<file path="config.mk">
export PLATFORM = ihp-sg13g2
export DESIGN_NAME = lif_synapse_accumulator
export DESIGN_NICKNAME = d
export VERILOG_FILES = /design/src/rtl/lif_pkg.sv /design/src/rtl/lif_sat_clip.sv /design/src/rtl/lif_synapse_accumulator.sv
export SDC_FILE = /design/constraint.sdc
export NUM_CORES = 1
export LEC_CHECK = 0
export ABC_CLOCK_PERIOD_IN_PS = 2300
export BUFFER_PORTS_ARGS = -buffer_cell sg13g2_buf_2
export CAP_MARGIN = 10
export CORE_ASPECT_RATIO = 1.1
export CORE_MARGIN = 30
export CORE_UTILIZATION = 50
export DETAILED_ROUTE_END_ITERATION = 6
export PLACE_DENSITY = 0.67
export REMOVE_ABC_BUFFERS = 1
export SYNTH_ARGS = -nofsm -noshare
export SYNTH_HDL_FRONTEND = slang
export SYNTH_SLANG_ARGS = --single-unit
</file>
<file path="constraint.sdc">
create_clock -name clk -period 2.3 [get_ports clk]
set_input_delay 0.115 -clock clk [delete_from_list [all_inputs] [get_ports clk]]
set_output_delay 0.115 -clock clk [all_outputs]
set_load 0.02 [all_outputs]
</file>
<file path="src/rtl/lif_pkg.sv">
// Shared definitions for the LIF neuron pipeline: default sizing and FSM state codes.
package lif_pkg;

    // Default sizing, reused by the synapse accumulator and the neuron core.
    localparam int unsigned DefNSyn = 8;
    localparam int unsigned DefWW   = 8;
    localparam int unsigned DefOutW = 8;

    // Transaction FSM states.
    typedef logic [1:0] lif_state_t;

    localparam lif_state_t StIdle   = 2'd0;
    localparam lif_state_t StAccum  = 2'd1;
    localparam lif_state_t StOutput = 2'd2;

    // Accumulator width that can hold the sum of n_syn signed w_w-bit weights.
    function automatic int unsigned acc_width(input int unsigned n_syn, input int unsigned w_w);
        return w_w + $clog2(n_syn);
    endfunction

endpackage

</file>
<file path="src/rtl/lif_sat_clip.sv">
// Combinational signed saturation from IN_W bits down to OUT_W bits.
module lif_sat_clip #(
    parameter int unsigned IN_W  = 11,
    parameter int unsigned OUT_W = 8
) (
    input  logic [IN_W-1:0]  val_i,
    output logic [OUT_W-1:0] val_o,
    output logic             sat_o
);

    localparam int unsigned TopW = IN_W - OUT_W + 1;

    logic [TopW-1:0]  top_bits;
    logic [OUT_W-1:0] pos_lim;
    logic [OUT_W-1:0] neg_lim;

    assign top_bits = val_i[IN_W-1:OUT_W-1];
    assign pos_lim  = {1'b0, {(OUT_W - 1){1'b1}}};
    assign neg_lim  = {1'b1, {(OUT_W - 1){1'b0}}};

    // The value fits iff every bit above the output sign bit replicates it.
    always_comb begin
        sat_o = !((&top_bits) || !(|top_bits));
        if (sat_o) begin
            val_o = val_i[IN_W-1] ? neg_lim : pos_lim;
        end else begin
            val_o = val_i[OUT_W-1:0];
        end
    end

endmodule

</file>
<file path="src/rtl/lif_synapse_accumulator.sv">
// Serial synapse accumulator: sums the weights of fired synapses, one per cycle,
// and hands a saturated current to the neuron over a valid/ready handshake.
module lif_synapse_accumulator
    import lif_pkg::*;
#(
    parameter int unsigned N_SYN = DefNSyn,
    parameter int unsigned W_W   = DefWW,
    parameter int unsigned OUT_W = DefOutW
) (
    input  logic                     clk,
    input  logic                     rst_n,
    input  logic                     spk_valid,
    output logic                     spk_ready,
    input  logic [N_SYN-1:0]         spk_vec,
    input  logic                     w_we,
    input  logic [$clog2(N_SYN)-1:0] w_addr,
    input  logic [W_W-1:0]           w_data,
    output logic                     cur_valid,
    input  logic                     cur_ready,
    output logic [OUT_W-1:0]         cur_data,
    output logic                     cur_sat,
    output logic                     busy
);

    localparam int unsigned IdxW = $clog2(N_SYN);
    localparam int unsigned AccW = acc_width(N_SYN, W_W);

    lif_state_t             state_q, state_d;
    logic [N_SYN-1:0]       spk_vec_q, spk_vec_d;
    logic signed [AccW-1:0] acc_q, acc_d;
    logic [IdxW-1:0]        idx_q, idx_d;
    logic [W_W-1:0]         w_q [N_SYN];
    logic [OUT_W-1:0]       cur_data_q, cur_data_d;
    logic                   cur_sat_q, cur_sat_d;

    logic [W_W-1:0]         w_sel;
    logic signed [AccW-1:0] w_ext;
    logic                   last_idx;
    logic [OUT_W-1:0]       clip_data;
    logic                   clip_sat;

    assign w_sel    = w_q[idx_q];
    assign w_ext    = {{IdxW{w_sel[W_W-1]}}, w_sel};
    assign last_idx = (idx_q == IdxW'(N_SYN - 1));

    // Clip the value the accumulator is about to hold, so the result register
    // captures it on the same edge that finishes the last synapse.
    lif_sat_clip #(
        .IN_W  (AccW),
        .OUT_W (OUT_W)
    ) u_sat_clip (
        .val_i (acc_d),
        .val_o (clip_data),
        .sat_o (clip_sat)
    );

    // Next-state for the transaction FSM and the serial accumulation datapath.
    always_comb begin
        state_d   = state_q;
        spk_vec_d = spk_vec_q;
        acc_d     = acc_q;
        idx_d     = idx_q;
        unique case (state_q)
            StIdle: begin
                if (spk_valid) begin
                    spk_vec_d = spk_vec;
                    acc_d     = '0;
                    idx_d     = '0;
                    state_d   = StAccum;
                end
            end
            StAccum: begin
                // Fixed latency: every synapse takes a cycle whether it fired or not.
                if (spk_vec_q[idx_q]) begin
                    acc_d = acc_q + w_ext;
                end
                idx_d = idx_q + IdxW'(1);
                if (last_idx) begin
                    state_d = StOutput;
                end
            end
            StOutput: begin
                if (cur_ready) begin
                    state_d = StIdle;
                end
            end
            default: begin
                state_d = StIdle;
            end
        endcase
    end

    // Result capture: loaded only when accumulation completes, held through OUTPUT.
    always_comb begin
        cur_data_d = cur_data_q;
        cur_sat_d  = cur_sat_q;
        if (state_q == StAccum && last_idx) begin
            cur_data_d = clip_data;
            cur_sat_d  = clip_sat;
        end
    end

    // Transaction state and result registers.
    always_ff @(posedge clk or negedge rst_n) begin
        if (!rst_n) begin
            state_q    <= StIdle;
            spk_vec_q  <= '0;
            acc_q      <= '0;
            idx_q      <= '0;
            cur_data_q <= '0;
            cur_sat_q  <= 1'b0;
        end else begin
            state_q    <= state_d;
            spk_vec_q  <= spk_vec_d;
            acc_q      <= acc_d;
            idx_q      <= idx_d;
            cur_data_q <= cur_data_d;
            cur_sat_q  <= cur_sat_d;
        end
    end

    // Weight register file; writes are locked out while a vector is in flight.
    always_ff @(posedge clk or negedge rst_n) begin
        if (!rst_n) begin
            for (int i = 0; i < int'(N_SYN); i++) begin
                w_q[i] <= '0;
            end
        end else if (w_we && state_q == StIdle) begin
            w_q[w_addr] <= w_data;
        end
    end

    // Handshake and status outputs decode directly from the state register.
    always_comb begin
        spk_ready = (state_q == StIdle);
        cur_valid = (state_q == StOutput);
        busy      = (state_q != StIdle);
        cur_data  = cur_data_q;
        cur_sat   = cur_sat_q;
    end

endmodule

</file>
<file path="ihp-sg13g2_excerpts/config.mk">
# From ihp-sg13g2/config.mk (excerpt)
# A value set with ?= is a default, which the design's own settings replace.
export DONT_USE_CELLS += \
sg13g2_lgcp_1 \
sg13g2_sighold \
sg13g2_slgcp_1 \
sg13g2_dfrbp_2
export IO_PLACER_V ?= Metal2
export IO_PLACER_H ?= Metal3
export MIN_ROUTING_LAYER    ?= Metal2
export MAX_ROUTING_LAYER    ?= Metal5
</file>
<file path="ihp-sg13g2_excerpts/tech.lef">
# From ihp-sg13g2/lef/sg13g2_tech.lef (excerpt)
LAYER Metal2
  TYPE ROUTING ;
  DIRECTION VERTICAL ;
  PITCH 0.48 ;
  WIDTH 0.20 ;
END Metal2
LAYER Metal3
  TYPE ROUTING ;
  DIRECTION HORIZONTAL ;
  PITCH 0.42 ;
  WIDTH 0.20 ;
END Metal3
LAYER Metal4
  TYPE ROUTING ;
  DIRECTION VERTICAL ;
  PITCH 0.48 ;
  WIDTH 0.20 ;
END Metal4
LAYER Metal5
  TYPE ROUTING ;
  DIRECTION HORIZONTAL ;
  PITCH 0.42 ;
  WIDTH 0.20 ;
END Metal5
# From ihp-sg13g2/lef/sg13g2_stdcell.lef (excerpt)
SITE CoreSite
  CLASS CORE ;
  SIZE 0.48 BY 3.78 ;
END CoreSite
</file>
<file path="ihp-sg13g2_excerpts/setRC.tcl">
# From ihp-sg13g2/setRC.tcl (excerpt)
# Resistance in kohm and capacitance in pF, per um of wire. Final timing uses extracted values instead.
set_layer_rc -layer Metal2 -resistance 2.53519E-03 -capacitance 1.69121E-04
set_layer_rc -layer Metal3 -resistance 1.54329E-03 -capacitance 1.82832E-04
set_layer_rc -layer Metal4 -resistance 6.31424E-04 -capacitance 1.66454E-04
set_layer_rc -layer Metal5 -resistance 6.84051E-04 -capacitance 8.57431E-05
set_wire_rc -signal -resistance 2.07259E-03 -capacitance 1.73072E-04
set_wire_rc -clock -resistance 2.48603E-03 -capacitance 1.44812E-04
</file>
<file path="ihp-sg13g2_excerpts/cells.lib">
/* An excerpt, not the whole library; the values are those that the flow read. It holds, for a
   selection of cell families, the type with the most total area after synthesis of run 1. It also
   covers part of the worst setup path after layout of run 1. Some of that path's arcs have their
   delay table, with only the index points near the path's slews and loads. Where several tables fit
   an arc's edges, the slowest sets its delay; tables that set no delay on this path are left out.
   Everything else is left out. */
/* ihp-sg13g2/lib/sg13g2_stdcell_typ_1p20V_25C.lib */
library (sg13g2_stdcell_typ_1p20V_25C) {
  delay_model : table_lookup;
  capacitive_load_unit (1,pf);
  leakage_power_unit : "1pW";
  time_unit : "1ns";
  voltage_unit : "1V";
  nom_temperature : 25;
  nom_voltage : 1.2;
  operating_conditions (sg13g2_stdcell_typ_1p20V_25C) {
    process : 1;
    temperature : 25;
    voltage : 1.2;
  }
  lu_table_template (TIMING_DELAY_7x7ds1) {
    variable_1 : input_net_transition;
    variable_2 : total_output_net_capacitance;
  }
  cell (sg13g2_a21oi_1) {
    area : 9.072;
    cell_leakage_power : 114.477;
    pin (Y) {
      direction : "output";
      function : "!((A1*A2)+B1)";
    }
    pin (A1) {
      direction : "input";
      capacitance : 0.00301392;
    }
    pin (A2) {
      direction : "input";
      capacitance : 0.00304949;
    }
    pin (B1) {
      direction : "input";
      capacitance : 0.00287829;
    }
  }
  cell (sg13g2_a221oi_1) {
    area : 14.5152;
    pin (Y) {
      direction : "output";
      function : "!((A1*A2)+(B1*B2)+C1)";
      timing () {
        related_pin : "B2";
        timing_sense : negative_unate;
        timing_type : combinational;
        when : "(A1 * !A2 * B1 * !C1)";
        cell_rise (TIMING_DELAY_7x7ds1) {
          index_1 ("0.0186, 0.0966, 0.174");
          index_2 ("0.001, 0.0234, 0.039");
          values ( \
            "0.107336, 0.3069, 0.444153", \
            "0.136267, 0.33759, 0.475176", \
            "0.157489, 0.364341, 0.502094" \
          );
        }
      }
    }
    pin (A1) {
      direction : "input";
      capacitance : 0.00296655;
    }
    pin (A2) {
      direction : "input";
      capacitance : 0.00300247;
    }
    pin (B1) {
      direction : "input";
      capacitance : 0.00292453;
    }
    pin (B2) {
      direction : "input";
      capacitance : 0.00302059;
    }
    pin (C1) {
      direction : "input";
      capacitance : 0.0028559;
    }
  }
  cell (sg13g2_and4_2) {
    area : 16.3296;
    pin (X) {
      direction : "output";
      function : "(A*B*C*D)";
      timing () {
        related_pin : "A";
        timing_sense : positive_unate;
        timing_type : combinational;
        cell_rise (TIMING_DELAY_7x7ds1) {
          index_1 ("0.0186, 0.0966, 0.174");
          index_2 ("0.001, 0.0468, 0.078");
          values ( \
            "0.14227, 0.241777, 0.28901", \
            "0.174226, 0.273951, 0.321487", \
            "0.202519, 0.303009, 0.350588" \
          );
        }
      }
    }
    pin (A) {
      direction : "input";
      capacitance : 0.00237367;
    }
    pin (B) {
      direction : "input";
      capacitance : 0.00249258;
    }
    pin (C) {
      direction : "input";
      capacitance : 0.00249039;
    }
    pin (D) {
      direction : "input";
      capacitance : 0.0024971;
    }
  }
  cell (sg13g2_buf_1) {
    area : 7.2576;
    cell_leakage_power : 110.317;
    pin (X) {
      direction : "output";
      function : "A";
    }
    pin (A) {
      direction : "input";
      capacitance : 0.00226339;
    }
  }
  cell (sg13g2_buf_16) {
    area : 45.36;
    pin (X) {
      direction : "output";
      function : "A";
      timing () {
        related_pin : "A";
        timing_sense : positive_unate;
        timing_type : combinational;
        cell_rise (TIMING_DELAY_7x7ds1) {
          index_1 ("0.0186, 0.0966, 0.174");
          index_2 ("0.001, 0.3744");
          values ( \
            "0.0559696, 0.129942", \
            "0.09361, 0.168776", \
            "0.118026, 0.195208" \
          );
        }
      }
    }
    pin (A) {
      direction : "input";
      capacitance : 0.0170499;
    }
  }
  cell (sg13g2_dfrbpq_1) {
    area : 48.9888;
    cell_leakage_power : 510.516;
    pin (Q) {
      direction : "output";
      function : "IQ";
    }
    pin (CLK) {
      direction : "input";
      capacitance : 0.00276968;
    }
    pin (D) {
      direction : "input";
      capacitance : 0.00141962;
    }
    pin (RESET_B) {
      direction : "input";
      capacitance : 0.00508666;
    }
    ff (IQ,IQN) {
      clear : "RESET_B'";
      clocked_on : "CLK";
      next_state : "D";
    }
  }
  cell (sg13g2_mux2_1) {
    area : 18.144;
    cell_leakage_power : 246.339;
    pin (X) {
      direction : "output";
      function : "(!S*A0)+(S*A1)";
    }
    pin (A0) {
      direction : "input";
      capacitance : 0.00278055;
    }
    pin (A1) {
      direction : "input";
      capacitance : 0.00288461;
    }
    pin (S) {
      direction : "input";
      capacitance : 0.00505031;
    }
  }
  cell (sg13g2_nand4_1) {
    area : 10.8864;
    pin (Y) {
      direction : "output";
      function : "!(A*B*C*D)";
      timing () {
        related_pin : "B";
        timing_sense : negative_unate;
        timing_type : combinational;
        cell_fall (TIMING_DELAY_7x7ds1) {
          index_1 ("0.174, 0.3294");
          index_2 ("0.001, 0.0234");
          values ( \
            "0.115536, 0.311595", \
            "0.142168, 0.366828" \
          );
        }
      }
    }
    pin (A) {
      direction : "input";
      capacitance : 0.00287103;
    }
    pin (B) {
      direction : "input";
      capacitance : 0.00301034;
    }
    pin (C) {
      direction : "input";
      capacitance : 0.00302907;
    }
    pin (D) {
      direction : "input";
      capacitance : 0.00299934;
    }
  }
  cell (sg13g2_nor4_2) {
    area : 21.7728;
    pin (Y) {
      direction : "output";
      function : "!(A+B+C+D)";
      timing () {
        related_pin : "D";
        timing_sense : negative_unate;
        timing_type : combinational;
        cell_fall (TIMING_DELAY_7x7ds1) {
          index_1 ("0.0186, 0.0966");
          index_2 ("0.001, 0.0468, 0.078");
          values ( \
            "0.023581, 0.0761434, 0.110627", \
            "0.047281, 0.122949, 0.160202" \
          );
        }
      }
    }
    pin (A) {
      direction : "input";
      capacitance : 0.00575888;
    }
    pin (B) {
      direction : "input";
      capacitance : 0.00571716;
    }
    pin (C) {
      direction : "input";
      capacitance : 0.00567206;
    }
    pin (D) {
      direction : "input";
      capacitance : 0.00553397;
    }
  }
  cell (sg13g2_o21ai_1) {
    area : 9.072;
    cell_leakage_power : 126.64;
    pin (Y) {
      direction : "output";
      function : "!((A1+A2)*B1)";
      timing () {
        related_pin : "A2";
        timing_sense : negative_unate;
        timing_type : combinational;
        cell_fall (TIMING_DELAY_7x7ds1) {
          index_1 ("0.0186, 0.0966");
          index_2 ("0.001, 0.0234");
          values ( \
            "0.0393224, 0.133673", \
            "0.0625656, 0.168741" \
          );
        }
      }
    }
    pin (A1) {
      direction : "input";
      capacitance : 0.00337155;
    }
    pin (A2) {
      direction : "input";
      capacitance : 0.0033406;
    }
    pin (B1) {
      direction : "input";
      capacitance : 0.00320963;
    }
  }
}
</file>
== The excerpt's cells in the synthesized netlist of run 1 ==
Instances and area
  dfrbpq_1: count 97, total area 4751.9 µm²
  mux2_1: count 85, total area 1542.2 µm²
  o21ai_1: count 27, total area 244.9 µm²
  buf_1: count 28, total area 203.2 µm²
  a21oi_1: count 18, total area 163.3 µm²
  buf_16: count 1, total area 45.4 µm²
  nand4_1: count 4, total area 43.5 µm²
  nor4_2: count 2, total area 43.5 µm²
  a221oi_1: count 2, total area 29.0 µm²
  and4_2: count 1, total area 16.3 µm²
  other types (23): count 161, total area 1995.4 µm²
  total: count 426, total area 9078.8 µm²

== Worst setup path after layout of run 1, arc by arc ==
With extracted wires. A load is pins plus wire; the timer also models wire resistance, so a delay can differ from the table's value at that load.
Start of the path
  path kind: reg2reg
  launch clock arrival: 0.2888 ns
Arcs
  dfrbpq_2: pins CLK -> Q, transitions rise -> rise, wire delay to the input 0.0000 ns, input transition 0.0288 ns, load capacitance 0.0225 pF, cell delay 0.2059 ns, output arrival 0.4947 ns
  buf_16: pins A -> X, transitions rise -> rise, wire delay to the input 0.0002 ns, input transition 0.0576 ns, load capacitance 0.1066 pF, cell delay 0.0952 ns, output arrival 0.5902 ns
  mux4_1: pins S0 -> X, transitions rise -> fall, wire delay to the input 0.0018 ns, input transition 0.0403 ns, load capacitance 0.0049 pF, cell delay 0.2198 ns, output arrival 0.8118 ns
  mux2_2: pins A0 -> X, transitions fall -> fall, wire delay to the input 0.0000 ns, input transition 0.0431 ns, load capacitance 0.0235 pF, cell delay 0.1708 ns, output arrival 0.9827 ns
  a22oi_1: pins A2 -> Y, transitions fall -> rise, wire delay to the input 0.0004 ns, input transition 0.0668 ns, load capacitance 0.0085 pF, cell delay 0.1244 ns, output arrival 1.1075 ns
  and4_2: pins A -> X, transitions rise -> rise, wire delay to the input 0.0001 ns, input transition 0.1113 ns, load capacitance 0.0195 pF, cell delay 0.2199 ns, output arrival 1.3276 ns
  nor4_2: pins D -> Y, transitions rise -> fall, wire delay to the input 0.0001 ns, input transition 0.0726 ns, load capacitance 0.0126 pF, cell delay 0.0572 ns, output arrival 1.3849 ns
  a21o_2: pins B1 -> X, transitions fall -> fall, wire delay to the input 0.0003 ns, input transition 0.0462 ns, load capacitance 0.0244 pF, cell delay 0.1672 ns, output arrival 1.5524 ns
  buf_1: pins A -> X, transitions fall -> fall, wire delay to the input 0.0001 ns, input transition 0.0616 ns, load capacitance 0.0064 pF, cell delay 0.0844 ns, output arrival 1.6369 ns
  a21oi_2: pins A2 -> Y, transitions fall -> rise, wire delay to the input 0.0000 ns, input transition 0.0303 ns, load capacitance 0.0112 pF, cell delay 0.0852 ns, output arrival 1.7221 ns
  o21ai_1: pins A2 -> Y, transitions rise -> fall, wire delay to the input 0.0002 ns, input transition 0.0771 ns, load capacitance 0.0048 pF, cell delay 0.0741 ns, output arrival 1.7965 ns
  a221oi_1: pins B2 -> Y, transitions fall -> rise, wire delay to the input 0.0000 ns, input transition 0.0602 ns, load capacitance 0.0093 pF, cell delay 0.1968 ns, output arrival 1.9933 ns
  nand4_1: pins B -> Y, transitions rise -> fall, wire delay to the input 0.0001 ns, input transition 0.1797 ns, load capacitance 0.0093 pF, cell delay 0.1895 ns, output arrival 2.1830 ns
  a21oi_2: pins A2 -> Y, transitions fall -> rise, wire delay to the input 0.0001 ns, input transition 0.1471 ns, load capacitance 0.0145 pF, cell delay 0.1324 ns, output arrival 2.3155 ns
  buf_8: pins A -> X, transitions rise -> rise, wire delay to the input 0.0002 ns, input transition 0.0923 ns, load capacitance 0.0330 pF, cell delay 0.1040 ns, output arrival 2.4197 ns
  a22oi_1: pins B1 -> Y, transitions rise -> fall, wire delay to the input 0.0010 ns, input transition 0.0321 ns, load capacitance 0.0035 pF, cell delay 0.0543 ns, output arrival 2.4750 ns
End of the path
  arrival time: 2.4750 ns
  required time: 2.4684 ns
  setup slack: -0.0066 ns

==> impl_results.rst, run 1 <==
.. list-table::
   :header-rows: 1

   * - Metric
     - Value
   * - Status
     - finished with violations
   * - Violated checks
     - fanout limit, setup timing
   * - Total number of placement rows
     - 37
   * - Final weighted congestion in routability-driven placement
     - about 0.5
   * - Max Buffers Root-to-Sink
     - 2
   * - Placed instance count
     - 470
   * - Critical path peak fanout
     - 8
   * - FILL cells
     - 898
   * - Total congestion overflow after global routing
     - 0
   * - Endpoint required time on the critical path
     - 2.47 ns
   * - Distinct cell type count after synthesis
     - 33
   * - Amount of wire on Metal4 after detailed routing
     - about 400 µm
   * - Most used flip-flop cell after synthesis
     - dfrbpq_1
   * - Detail Route Antenna Nets
     - 0
   * - Max frequency
     - ~430 MHz
   * - Wire length on Metal3
     - 7027 µm
   * - Routed length on Metal2
     - slightly below 8000 µm
   * - Combinational share of power
     - around a third
   * - Flop and latch count out of synthesis
     - 97
   * - Area used by multi-input combinational logic
     - around 3800 µm²
   * - Area growth from synthesis to final layout
     - 14.91%
   * - Half-perimeter wire length after detailed placement
     - roughly 11000 µm
   * - Wire length of the first global-routing pass
     - around 24000 µm
   * - CTS tree
     - built
   * - Power consumption
     - 7.547 mW
   * - Type of the worst setup path
     - reg2reg
   * - Class of the most critical hold timing path
     - in2reg
   * - Switch Pwr
     - about 2 mW
   * - TritonRoute pass-1 iters
     - 4
   * - Tapcell Cnt
     - 0
   * - Instance count of the mapped netlist
     - roughly 430
   * - Total die area
     - between 30000 and 40000 µm²
   * - Number of buffers created by CTS
     - 17
   * - Placeable Area
     - ~18000 µm²
   * - Floorplan die height
     - 201.3 µm
   * - Total GRT Usage
     - 5.490%
   * - Effective utilization at floorplan
     - roughly half
   * - Post-synthesis sequential area ratio
     - a little over half
   * - Share of the synthesized area in the top cell type
     - a little over half
   * - Vias per std cell
     - between 6 and 7
   * - Number of antenna diodes
     - 0
   * - Top layer used by detailed routing
     - Metal4
   * - Total Nets Final
     - 530
   * - Non-Filler Instances
     - a little over 500
   * - DR WL/cell
     - a little under 30 µm
   * - Type of destination of the critical path
     - flop
   * - Final setup vio count
     - 4
   * - Final Skew
     - between 0.005 and 0.006 ns
   * - Sequential cell area
     - ~4800 µm²
   * - IO Pins
     - 36
   * - DRC violations left
     - 0
   * - Pins over their fanout limit
     - 1
   * - Power per unit of standard cell area
     - approximately 720 nW/µm²
   * - Sequential cell fraction of total power
     - 46.5%
   * - Internal portion of total power
     - 5.593 mW
   * - Via count of the first global-routing pass
     - ~3600
   * - Area contributors post-synth
     - dfrbpq_1, mux2_1, mux4_1
   * - Total Routed Length
     - approximately 15000 µm
   * - Setup repair after global routing missed its margin
     - true
   * - Clock share of power
     - roughly a fifth
   * - Total number of H-tree levels
     - 4
   * - Measured slew at the worst slew-check pin
     - 0.4688 ns
   * - Minimum clock period
     - ~2.3 ns
   * - Maximum number of pins on one net before global-route repair
     - 17
   * - Worst-path clk slew
     - roughly 0.03 ns
   * - Floorplan die width
     - approximately 190 µm
   * - Number of hold-slack violations in the final timing report
     - 0
   * - Later-pin clock latency in the skew report
     - just under 0.3 ns
   * - Port Buffers
     - 35
   * - Library cell used as clock root buffer
     - buf_8
   * - Peak supply drop
     - 14.32 mV
   * - Number of warnings issued by yosys
     - 1
   * - Max-slew violations
     - 0
   * - Via count
     - around 3500
   * - Worst setup slack after layout
     - -0.006612 ns
   * - Core occupancy in the finished layout
     - 58.20%
   * - Worst relative slew slack
     - around 80%
   * - Leakage
     - ~550 nW
   * - Portion of the clock cycle consumed by the worst path in the final layout
     - 100.3%
   * - Share of final-layout standard cells stronger than drive strength 1
     - 15.80%
   * - Fraction of power spent switching nets
     - 25.89%
   * - Number of DRC violations after detailed-routing iteration 0
     - approximately 170
   * - Post-Synthesis Mean Instance Area
     - between 20 and 25 µm²
   * - Max-cap violations
     - 0
   * - Cell area after synthesis
     - just over 9000 µm²
   * - # clock sinks
     - 97
   * - Area leader, netlist
     - dfrbpq_1
   * - Crit path arrival time
     - between 2 and 2.5 ns
   * - Initial antenna violation count
     - 0
   * - Worst hold-check slack
     - 0.01425 ns
   * - Launching element type of the critical path
     - flop
==> kinds of logic (layout without fill, tap and decap cells) <==
logic type / after synthesis / in the layout / share of synthesized area (%)
buffers and inverters: 62 / 155 / 6.015
DFF: 97 / 97 / 52.34
xor gates and xnor gates: 5 / 5 / 0.7994
AOI/OAI and AO/OA: 71 / 71 / 8.009
and+or+nand+nor: 89 / 89 / 8.913
muxes: 102 / 102 / 23.92
==> what timing repair did <==
item,CTS,global route
resized for setup,1,15
hold buffers,2,0
setup buffers,0,15
endpoints found under the setup margin,8,8
pin swaps,2,12
endpoints found under the hold margin,2,0
==> state kept, by name, summed over array words and instances, names as in the netlist <==
| register | cells |
|---|---|
| spk_vec_q | 8 |
| acc_q | 11 |
| w_q | 64 |
| idx_q | 3 |
| state_q | 2 |
| cur_data | 8 |
| cur_sat | 1 |
==> synthesized netlist by cell type (5+ instances only) <==
cell type	n
dfrbpq_1	97
mux2_1	85
buf_1	28
o21ai_1	27
inv_1	22
a21oi_1	18
nand2_1	18
nor2_1	18
mux4_1	16
nand3_1	15
a22oi_1	12
a21o_1	8
and2_1	6
nor3_1	6
or2_1	6
xnor2_1	5
==> layout by cell type (no fill, tap or decap), drive strengths merged <==
cell type / count
a22oi: 12
nand3b: 1
nand4: 4
xnor2: 5
nor2b: 4
and2: 6
dfrbpq: 97
buf: 115
nor3: 6
and3: 2
a21oi: 21
and4: 4
nand2: 18
o21ai: 27
or2: 6
inv: 38
mux4: 16
nand2b: 3
nor2: 18
dlygate4sd3: 2
nand3: 15
nor4: 2
mux2: 86
a221oi: 2
a21o: 9
==> critical path: stages (launching register included) <==
cell	delay, ns
dfrbpq_2	0.21
buf_16	0.10
mux4_1	0.22
mux2_2	0.17
a22oi_1	0.12
and4_2	0.22
nor4_2	0.06
a21o_2	0.17
buf_1	0.08
a21oi_2	0.09
o21ai_1	0.07
a221oi_1	0.20
nand4_1	0.19
a21oi_2	0.13
buf_8	0.10
a22oi_1	0.05
==> per-layer routing <==
metal   up-vias  GRT usage, %
Metal1     1784             -
Metal2     1595         13.64
Metal3       71         8.904
Metal4        0             0
Metal5        -             0
==> metrics by stage <==
stage | setup TNS [ns] | instance area [µm²] | setup WS [ns]
2_1_floorplan | -2.352 | 8660 | -0.2739
3_5_place_dp | -0.1872 | 9373 | -0.02855
3_3_place_gp | 0 | 9373 | 0.06301
4_1_cts | 0 | 10240 | 0.0005598
5_1_grt | -0.7625 | 10430 | -0.1018
6_report | -0.01205 | 10430 | -0.006612
==> power by group through the flow <==
stage	Clock (mW)	Sequential, mW	Combinational (mW)
3_5_place_dp	0	3.52	2.31
3_3_place_gp	0	3.51	2.26
6_report	1.58	3.51	2.45
5_1_grt	1.67	3.57	2.67
2_1_floorplan	0	3.54	1.65
4_1_cts	1.61	3.51	2.33
==> area by class of cell <==
type                       count  area share [%]
clock inverter                15          0.7826
multi-input combinational    267           36.47
inverter                      23           1.217
sequential                    97           45.60
clock buffer                  17           7.183
timing repair buffer         100           8.748
==> path summary, 6_finish.rpt <==
check	startpoint	endpoint	slack, ns	cells after the start
worst min-delay path	spk_vec[6]	spk_vec_q[6]$_DFFE_PN0P_	0.01	2
worst min register to register	cur_data[1]$_DFFE_PN0P_	cur_data[1]$_DFFE_PN0P_	0.30	2
max in group asynchronous	rst_n	w_q[26]$_DFFE_PN0P_	1.55	4
worst max register to register	idx_q[1]$_DFFE_PN0P_	cur_data[2]$_DFFE_PN0P_	-0.007	15
min in group asynchronous	rst_n	w_q[37]$_DFFE_PN0P_	0.07	1
worst max-delay path	idx_q[1]$_DFFE_PN0P_	cur_data[2]$_DFFE_PN0P_	-0.007	15
(Power assumes the default switching activity.)
==> run 2, diff against run 1 <==
--- a/config.mk
+++ b/config.mk
@@ -5,7 +5,7 @@
 export SDC_FILE = /design/constraint.sdc
 export NUM_CORES = 1
 export LEC_CHECK = 0
-export ABC_CLOCK_PERIOD_IN_PS = 2300
+export ABC_CLOCK_PERIOD_IN_PS = 2550
 export BUFFER_PORTS_ARGS = -buffer_cell sg13g2_buf_2
 export CAP_MARGIN = 10
 export CORE_ASPECT_RATIO = 1.1
==> constraint.sdc (replaced) <==
create_clock -name clk -period 2.55 [get_ports clk]
set_input_delay 0.1275 -clock clk [delete_from_list [all_inputs] [get_ports clk]]
set_output_delay 0.1275 -clock clk [all_outputs]
set_load 0.02 [all_outputs]
==> run 2 against run 1 <==
Against the previous run: the run ends with fanout limit unresolved; core utilization shrank 1.6 points; fmax fell by 2.6%; non-clock buffer count down 25; final area is 2.8% lower; first-iteration DRC count decreased by 1.8%; clock skew is 0.0025 ns lower; die area is the same; critical endpoint is now cur_data[3]$_DFFE_PN0P_.
==> impl_results.rst, run 2 (synthesized netlist as in run 1, its figures left out) <==
.. list-table::
   :header-rows: 1

   * - Metric
     - Value
   * - Status
     - finished with violations
   * - Violated checks
     - fanout limit
   * - Peak supply drop
     - 10.99 mV (-23%)
   * - Floorplan die width
     - 188.5 µm (unchanged)
   * - Minimum clock period
     - 2.368 ns (+0.06167 ns)
   * - Number of buffers created by CTS
     - 17 (unchanged)
   * - Placed instance count
     - 458 (-2.6%)
   * - CTS tree
     - built
   * - Power consumption
     - 6.696 mW (-11%)
   * - Launching element type of the critical path
     - flop
   * - Critical path peak fanout
     - 8 (unchanged)
   * - Total die area
     - 37950 µm² (unchanged)
   * - Tapcell Cnt
     - 0 (unchanged)
   * - Via count of the first global-routing pass
     - 3490 (-1.9%)
   * - Fraction of power spent switching nets
     - 26.01% (+0.12 points)
   * - Total Nets Final
     - 505 (-4.7%)
   * - Number of DRC violations after detailed-routing iteration 0
     - 168 (-1.8%)
   * - Share of final-layout standard cells stronger than drive strength 1
     - 14.57% (-1.2 points)
   * - Maximum cell stage delay along the critical path
     - 0.23 ns (about the same)
   * - Type of destination of the critical path
     - flop
   * - DR WL/cell
     - 31.41 µm (+6.2%)
   * - Post-route standard cell area excluding fillers
     - 10140 µm² (-2.8%)
   * - Type of the worst setup path
     - reg2reg
   * - DRC violations left
     - 0 (unchanged)
   * - Effective utilization at floorplan
     - 50.65% (unchanged)
   * - Maximum number of pins on one net before global-route repair
     - 17 (unchanged)
   * - Worst hold stages
     - 2 (unchanged)
   * - Number of antenna diodes
     - 0 (unchanged)
   * - FILL cells
     - 930 (+3.6%)
   * - Total Negative Setup Slacks
     - 0 ns (+0.01205 ns)
   * - Top reg by flops
     - w_q
   * - Non-Filler Instances
     - 494 (-4.8%)
   * - Max frequency
     - 422.2 MHz (-2.6%)
   * - Sequential cell fraction of total power
     - 47.5% (+1.0 points)
   * - Flop2flop setup slack
     - 0.18 ns (+0.19 ns)
   * - Commonest non-fill, non-tap cells in the layout
     - dfrbpq_1, mux2_1, buf_2
   * - Power per unit of standard cell area
     - 660.4 nW/µm² (-8.7%)
   * - Final setup vio count
     - 0 (-4)
   * - Area after DPL
     - 9252 µm² (-1.3%)
   * - Most common library cell in the layout ignoring fill and taps
     - dfrbpq_1
   * - Ordered cell list for the critical path
     - buf_8 -> mux4_1 -> mux2_2 -> a22oi_1 -> and4_2 -> nor4_2 -> a21o_2 -> buf_1 -> and4_1 -> nor4_2 -> and2_1 -> nand4_1 -> a21oi_2 -> a22oi_1
   * - Half-perimeter wire length after detailed placement
     - 11470 µm (+2.7%)
   * - Initial antenna violation count
     - 0 (unchanged)
   * - Max-slew violations
     - 0 (unchanged)
   * - Internal portion of total power
     - 4.953 mW (-11%)
   * - Final Skew
     - 0.003148 ns (-0.002472 ns)
   * - Placeable Area
     - 17920 µm² (unchanged)
   * - Sequential cell area
     - 4756 µm² (about the same)
   * - Port Buffers
     - 35 (unchanged)
   * - Wire length of the first global-routing pass
     - 24030 µm (+2.0%)
   * - Pins over their fanout limit
     - 1 (unchanged)
   * - Gate family responsible for the most delay along the worst path
     - simple AND/OR/NAND/NOR gates
   * - Number of hold-slack violations in the final timing report
     - 0 (unchanged)
   * - Class of the most critical hold timing path
     - in2reg
   * - Clock share of power
     - 21.2% (+0.2 points)
   * - Worst-path clk slew
     - 0.03 ns (about the same)
   * - Measured slew at the worst slew-check pin
     - 0.6012 ns (+0.1324 ns)
   * - Area growth from synthesis to final layout
     - 11.67%
   * - Total buffers and inverters traversed by the critical path
     - 2 (-1)
   * - Total number of H-tree levels
     - 4 (unchanged)
   * - IO Pins
     - 36 (unchanged)
   * - Leakage
     - 558.0 nW (+2.3%)
   * - Worst relative slew slack
     - 76.02% (-5.3 points)
   * - # clock sinks
     - 97 (unchanged)
   * - Slowest-stage cell, CP
     - mux4_1
   * - Max Buffers Root-to-Sink
     - 2 (unchanged)
   * - Endpoint required time on the critical path
     - 2.71 ns (+0.24 ns)
   * - Total Routed Length
     - 15520 µm (+1.1%)
   * - Max-cap violations
     - 0 (unchanged)
   * - TritonRoute pass-1 iters
     - 4 (unchanged)
   * - Later-pin clock latency in the skew report
     - 0.29 ns (about the same)
   * - Total number of placement rows
     - 37 (unchanged)
   * - Crit path arrival time
     - 2.53 ns (+0.06 ns)
   * - Number of flip-flops under the largest register name
     - 64 (unchanged)
   * - Portion of the clock cycle consumed by the worst path in the final layout
     - 92.87% (-7.4 points)
   * - Floorplan die height
     - 201.3 µm (unchanged)
   * - Library cell used as clock root buffer
     - buf_8
   * - Switch Pwr
     - 1.741 mW (-11%)
   * - Area used by multi-input combinational logic
     - 3790 µm² (-0.38%)
   * - Total congestion overflow after global routing
     - 0 (unchanged)
   * - Combinational share of power
     - 31.3% (-1.2 points)
   * - Detail Route Antenna Nets
     - 0 (unchanged)
   * - Vias per std cell
     - 6.763 (+1.7%)
   * - Logic depth of the worst path, buffers included
     - 14 (-1)
   * - Via count
     - 3341 (-3.2%)
   * - Largest registers in the final layout
     - w_q (64), acc_q (11)
   * - Final weighted congestion in routability-driven placement
     - 0.4938 (-0.30%)
   * - Total GRT Usage
     - 5.531% (+0.041 points)
   * - Depth of the most critical reg-to-reg path
     - 14 (-1)
[run 2: changes by cell type in the layout (fill, tap and decap cells not counted), sizes merged]
cell         delta
buf            -23
dlygate4sd3     -2
[run 2: power groups by stage]
stage | registers, mW | logic, mW | clock network [mW]
2_1_floorplan | 3.20 | 1.49 | 0
3_3_place_gp | 3.18 | 2.00 | 0
3_5_place_dp | 3.19 | 2.05 | 0
4_1_cts | 3.18 | 2.07 | 1.44
5_1_grt | 3.23 | 2.30 | 1.50
6_report | 3.18 | 2.10 | 1.42
[run 2: final timing paths]
| kind | end | start |
|---|---|---|
| max | cur_data[3]$_DFFE_PN0P_ | idx_q[1]$_DFFE_PN0P_ |
| min | spk_vec_q[3]$_DFFE_PN0P_ | spk_vec[3] |
| max reg2reg | cur_data[3]$_DFFE_PN0P_ | idx_q[1]$_DFFE_PN0P_ |
| min reg2reg | cur_data[6]$_DFFE_PN0P_ | cur_data[6]$_DFFE_PN0P_ |
| max in group asynchronous | w_q[11]$_DFFE_PN0P_ | rst_n |
| min in group asynchronous | w_q[30]$_DFFE_PN0P_ | rst_n |
[run 2: per-layer routing]
metal   vias to the layer above  GRT usage [%]  routed length, µm
Metal5                        -              0                  0
Metal4                        0              0                232
Metal3                       45          8.598               6761
Metal2                     1569          14.24               8525
Metal1                     1727              -                  -
[run 2: area by class of cell]
cell class,count,share of cell area [%]
Clock buffer,17,7.391
Clock inverter,15,0.8053
Inverter,23,1.253
Multi-Input combinational cell,267,37.38
Sequential cell,97,46.90
Timing Repair Buffer,75,6.263
[run 2: worst reg2reg max path, delay by kind of cell (launching register included)]
kind            cells  stage delay (ns)
compound gates      4             0.55
buf+inv             2             0.21
flops               1             0.20
mux                 2             0.41
simple gates        6             0.88
[run 2: metrics by stage]
stage / utilization [%] / hold WS (ns) / worst slack (ns)
2_1_floorplan: - / 0.2245 / -0.02395
3_3_place_gp: 51.61 / 0.2889 / 0.1208
3_5_place_dp: 51.61 / 0.2943 / 0.07717
4_1_cts: 56.25 / 0.001024 / 0.05930
5_1_grt: 56.56 / 0.0002800 / -0.001987
6_report: 56.56 / 0.02383 / 0.1817
[run 2: timing repair]
action | CTS | global route
setup endpoints to repair | 0 | 8
gates resized for setup | 0 | 8
hold buffers | 0 | 0
setup buffers | 0 | 4
==> run 3, diff against run 2 <==
--- a/config.mk
+++ b/config.mk
@@ -12,7 +12,7 @@
 export CORE_MARGIN = 30
 export CORE_UTILIZATION = 50
 export DETAILED_ROUTE_END_ITERATION = 6
-export PLACE_DENSITY = 0.67
+export PLACE_DENSITY_LB_ADDON = 0.12
 export REMOVE_ABC_BUFFERS = 1
 export SYNTH_ARGS = -nofsm -noshare
 export SYNTH_HDL_FRONTEND = slang
==> run 3 against run 2 <==
Against the previous run: the run still ends with fanout limit unresolved; clock skew about the same; first-iteration DRC count shrank 30%; clock power is essentially flat; final area grew 0.29%; sequential cell count is the same; fmax down 0.25%; largest power group unchanged; via count is 0.84% higher; critical path depth is 1 higher; non-clock buffer count rose by 2; die area unchanged.
==> impl_results.rst, run 3 (synthesized netlist as in run 1, its figures left out) <==
.. list-table::
   :header-rows: 1

   * - Metric
     - Value
   * - Peak supply drop
     - 5.828 mV (-47%)
   * - Crit path arrival time
     - 2.55 ns (+0.02 ns)
   * - Max Buffers Root-to-Sink
     - 2 (unchanged)
   * - Leakage
     - 553.2 nW (-0.85%)
   * - GR Util Metal3
     - 9.317% (+0.72 points)
   * - DRC violations left
     - 0 (unchanged)
   * - Class of the most critical hold timing path
     - in2reg
   * - Tapcell Cnt
     - 0 (unchanged)
   * - Library cell used as clock root buffer
     - buf_8
   * - Most common library cell in the layout ignoring fill and taps
     - dfrbpq_1
   * - Max-slew violations
     - 0 (unchanged)
   * - Share of final-layout standard cells stronger than drive strength 1
     - 14.31% (-0.26 points)
   * - Final setup vio count
     - 0 (unchanged)
   * - Status
     - finished with violations
   * - FILL cells
     - 926 (-0.43%)
   * - Number of hold-slack violations in the final timing report
     - 0 (unchanged)
   * - Area growth from synthesis to final layout
     - 11.99%
   * - Top reg by flops
     - w_q
   * - Max-cap violations
     - 0 (unchanged)
   * - IO Pins
     - 36 (unchanged)
   * - Slowest-stage cell, CP
     - mux4_1
   * - Maximum number of pins on one net before global-route repair
     - 17 (unchanged)
   * - Launching element type of the critical path
     - flop
   * - Total Routed Length
     - 15640 µm (+0.79%)
   * - Effective utilization at floorplan
     - 50.65% (unchanged)
   * - Total buffers and inverters traversed by the critical path
     - 3 (+1)
   * - Measured slew at the worst slew-check pin
     - 0.4470 ns (-0.1542 ns)
   * - Detail Route Antenna Nets
     - 0 (unchanged)
   * - Half-perimeter wire length after detailed placement
     - 11640 µm (+1.4%)
   * - Core occupancy in the finished layout
     - 56.73% (+0.16 points)
   * - R2r endpoint
     - cur_sat$_DFFE_PN0P_
   * - Power consumption
     - 6.671 mW (-0.37%)
   * - Largest registers in the final layout
     - w_q (64), acc_q (11)
   * - Type of destination of the critical path
     - flop
   * - Floorplan die width
     - 188.5 µm (unchanged)
   * - Number of DRC violations after detailed-routing iteration 0
     - 118 (-30%)
   * - Logic depth of the worst path, buffers included
     - 15 (+1)
   * - Minimum clock period
     - 2.374 ns (+0.005944 ns)
   * - Total number of placement rows
     - 37 (unchanged)
   * - Total number of H-tree levels
     - 4 (unchanged)
   * - Total die area
     - 37950 µm² (unchanged)
   * - Initial antenna violation count
     - 0 (unchanged)
   * - DR WL/cell
     - 31.53 µm (+0.38%)
   * - Depth of the most critical reg-to-reg path
     - 15 (+1)
   * - Portion of the clock cycle consumed by the worst path in the final layout
     - 93.11% (+0.23 points)
   * - Busiest layer in global routing
     - Metal2
   * - Number of antenna diodes
     - 0 (unchanged)
   * - Flop2flop setup slack
     - 0.18 ns (about the same)
   * - Floorplan die height
     - 201.3 µm (unchanged)
   * - Final weighted congestion in routability-driven placement
     - 0.5034 (+1.9%)
   * - Setup repair after global routing missed its margin
     - false
   * - Gate family responsible for the most delay along the worst path
     - simple AND/OR/NAND/NOR gates
   * - Endpoint required time on the critical path
     - 2.72 ns (about the same)
   * - Number of flip-flops under the largest register name
     - 64 (unchanged)
   * - Pins over their fanout limit
     - 1 (unchanged)
   * - Maximum cell stage delay along the critical path
     - 0.26 ns (+0.03 ns)
   * - Source of the critical timing path
     - idx_q[1]$_DFFE_PN0P_
   * - # clock sinks
     - 97 (unchanged)
   * - Type of the worst setup path
     - reg2reg
   * - Violated checks
     - fanout limit
   * - Worst-path clk slew
     - 0.03 ns (about the same)
   * - Total congestion overflow after global routing
     - 0 (unchanged)
   * - Critical path destination
     - cur_sat$_DFFE_PN0P_
   * - Critical path peak fanout
     - 8 (unchanged)
   * - Worst relative slew slack
     - 82.17% (+6.2 points)
   * - Total GRT Usage
     - 5.768% (+0.24 points)
   * - Ordered cell list for the critical path
     - buf_2 -> mux4_1 -> mux2_2 -> a22oi_1 -> and4_2 -> nor4_2 -> a21o_2 -> buf_1 -> and4_1 -> nor4_2 -> and2_1 -> nand4_1 -> a21oi_2 -> buf_8 -> a22oi_1
   * - Commonest non-fill, non-tap cells in the layout
     - dfrbpq_1, mux2_1, buf_2
   * - Placeable Area
     - 17920 µm² (unchanged)
   * - Wire length of the first global-routing pass
     - 24680 µm (+2.7%)
   * - CTS tree
     - built
   * - Via count of the first global-routing pass
     - 3618 (+3.7%)
   * - Total Nets Final
     - 507 (+0.40%)
   * - Later-pin clock latency in the skew report
     - 0.30 ns (about the same)
   * - Number of buffers created by CTS
     - 17 (unchanged)
   * - Port Buffers
     - 35 (unchanged)
   * - Via count
     - 3369 (+0.84%)
   * - Vias per std cell
     - 6.792 (+0.43%)
   * - Metal4 usage in global routing
     - 0% (unchanged)
   * - Max frequency
     - 421.2 MHz (-0.25%)
   * - Power per unit of standard cell area
     - 656.0 nW/µm² (-0.66%)
   * - Metal2 track demand over resource
     - 14.38% (+0.14 points)
   * - Final Skew
     - 0.003264 ns (+0.0001163 ns)
   * - Reg2reg start
     - idx_q[1]$_DFFE_PN0P_
   * - TritonRoute pass-1 iters
     - 4 (unchanged)
==> run 3: metrics by stage <==
| stage | hold WS, ns | worst slack [ns] | instance area, µm² | cells | TNS (ns) |
|---|---|---|---|---|---|
| finish | 0.01579 | 0.1758 | 10170 | 496 | 0 |
| global route | 0.001001 | 0.0005582 | 10170 | 496 | 0 |
| CTS | 0.002308 | 0.008479 | 10110 | 494 | 0 |
| detailed placement | 0.2880 | 0.009910 | 9279 | 462 | 0 |
| global placement | 0.2850 | 0.1278 | 9279 | 462 | 0 |
| floorplan | 0.2245 | -0.02395 | 8660 | 387 | -0.1916 |
==> run 3: worst min path at each step <==
stage / start / slack, ns / end / depth (start not counted)
after floorplan: rst_n / 0.22 / acc_q[0]$_DFF_PN0_ / 0
after global placement: cur_data[1]$_DFFE_PN0P_ / 0.29 / cur_data[1]$_DFFE_PN0P_ / 2
after detailed placement: cur_data[6]$_DFFE_PN0P_ / 0.29 / cur_data[6]$_DFFE_PN0P_ / 2
after CTS: spk_vec[2] / 0.002 / spk_vec_q[2]$_DFFE_PN0P_ / 2
after global routing: spk_vec[6] / 0.001 / spk_vec_q[6]$_DFFE_PN0P_ / 2
final: spk_vec[2] / 0.02 / spk_vec_q[2]$_DFFE_PN0P_ / 2
==> run 3: metal layers <==
layer	vias to the layer above	routed length, µm	share of wire, %
Metal3	47	7194	46
Metal1	1733	-	-
Metal4	0	228	1.5
Metal2	1589	8218	53
Metal5	-	0	0
==> run 3: timing repair <==
item / in CTS / in global routing
setup buffers: 0 / 1
gates resized for setup: 0 / 5
hold buffers: 0 / 1
setup endpoints to repair: 0 / 9
hold endpoints to repair: 0 / 1
==> run 3: final cells by class <==
| class | instances | area, µm² | share of cell area (%) |
|---|---|---|---|
| clock buffers | 17 | 749.3 | 7.370 |
| clock inverters | 15 | 81.65 | 0.8030 |
| inverters | 23 | 127.0 | 1.249 |
| multi-input cells | 267 | 3785 | 37.22 |
| flip-flops and latches | 97 | 4756 | 46.77 |
| repair buffers | 77 | 669.5 | 6.585 |
==> run 3: report_power, final <==
group / switching (mW) / total, mW / internal [mW]
Clock: 0.469 / 1.43 / 0.957
Combinational: 0.995 / 2.08 / 1.08
Sequential: 0.256 / 3.17 / 2.91
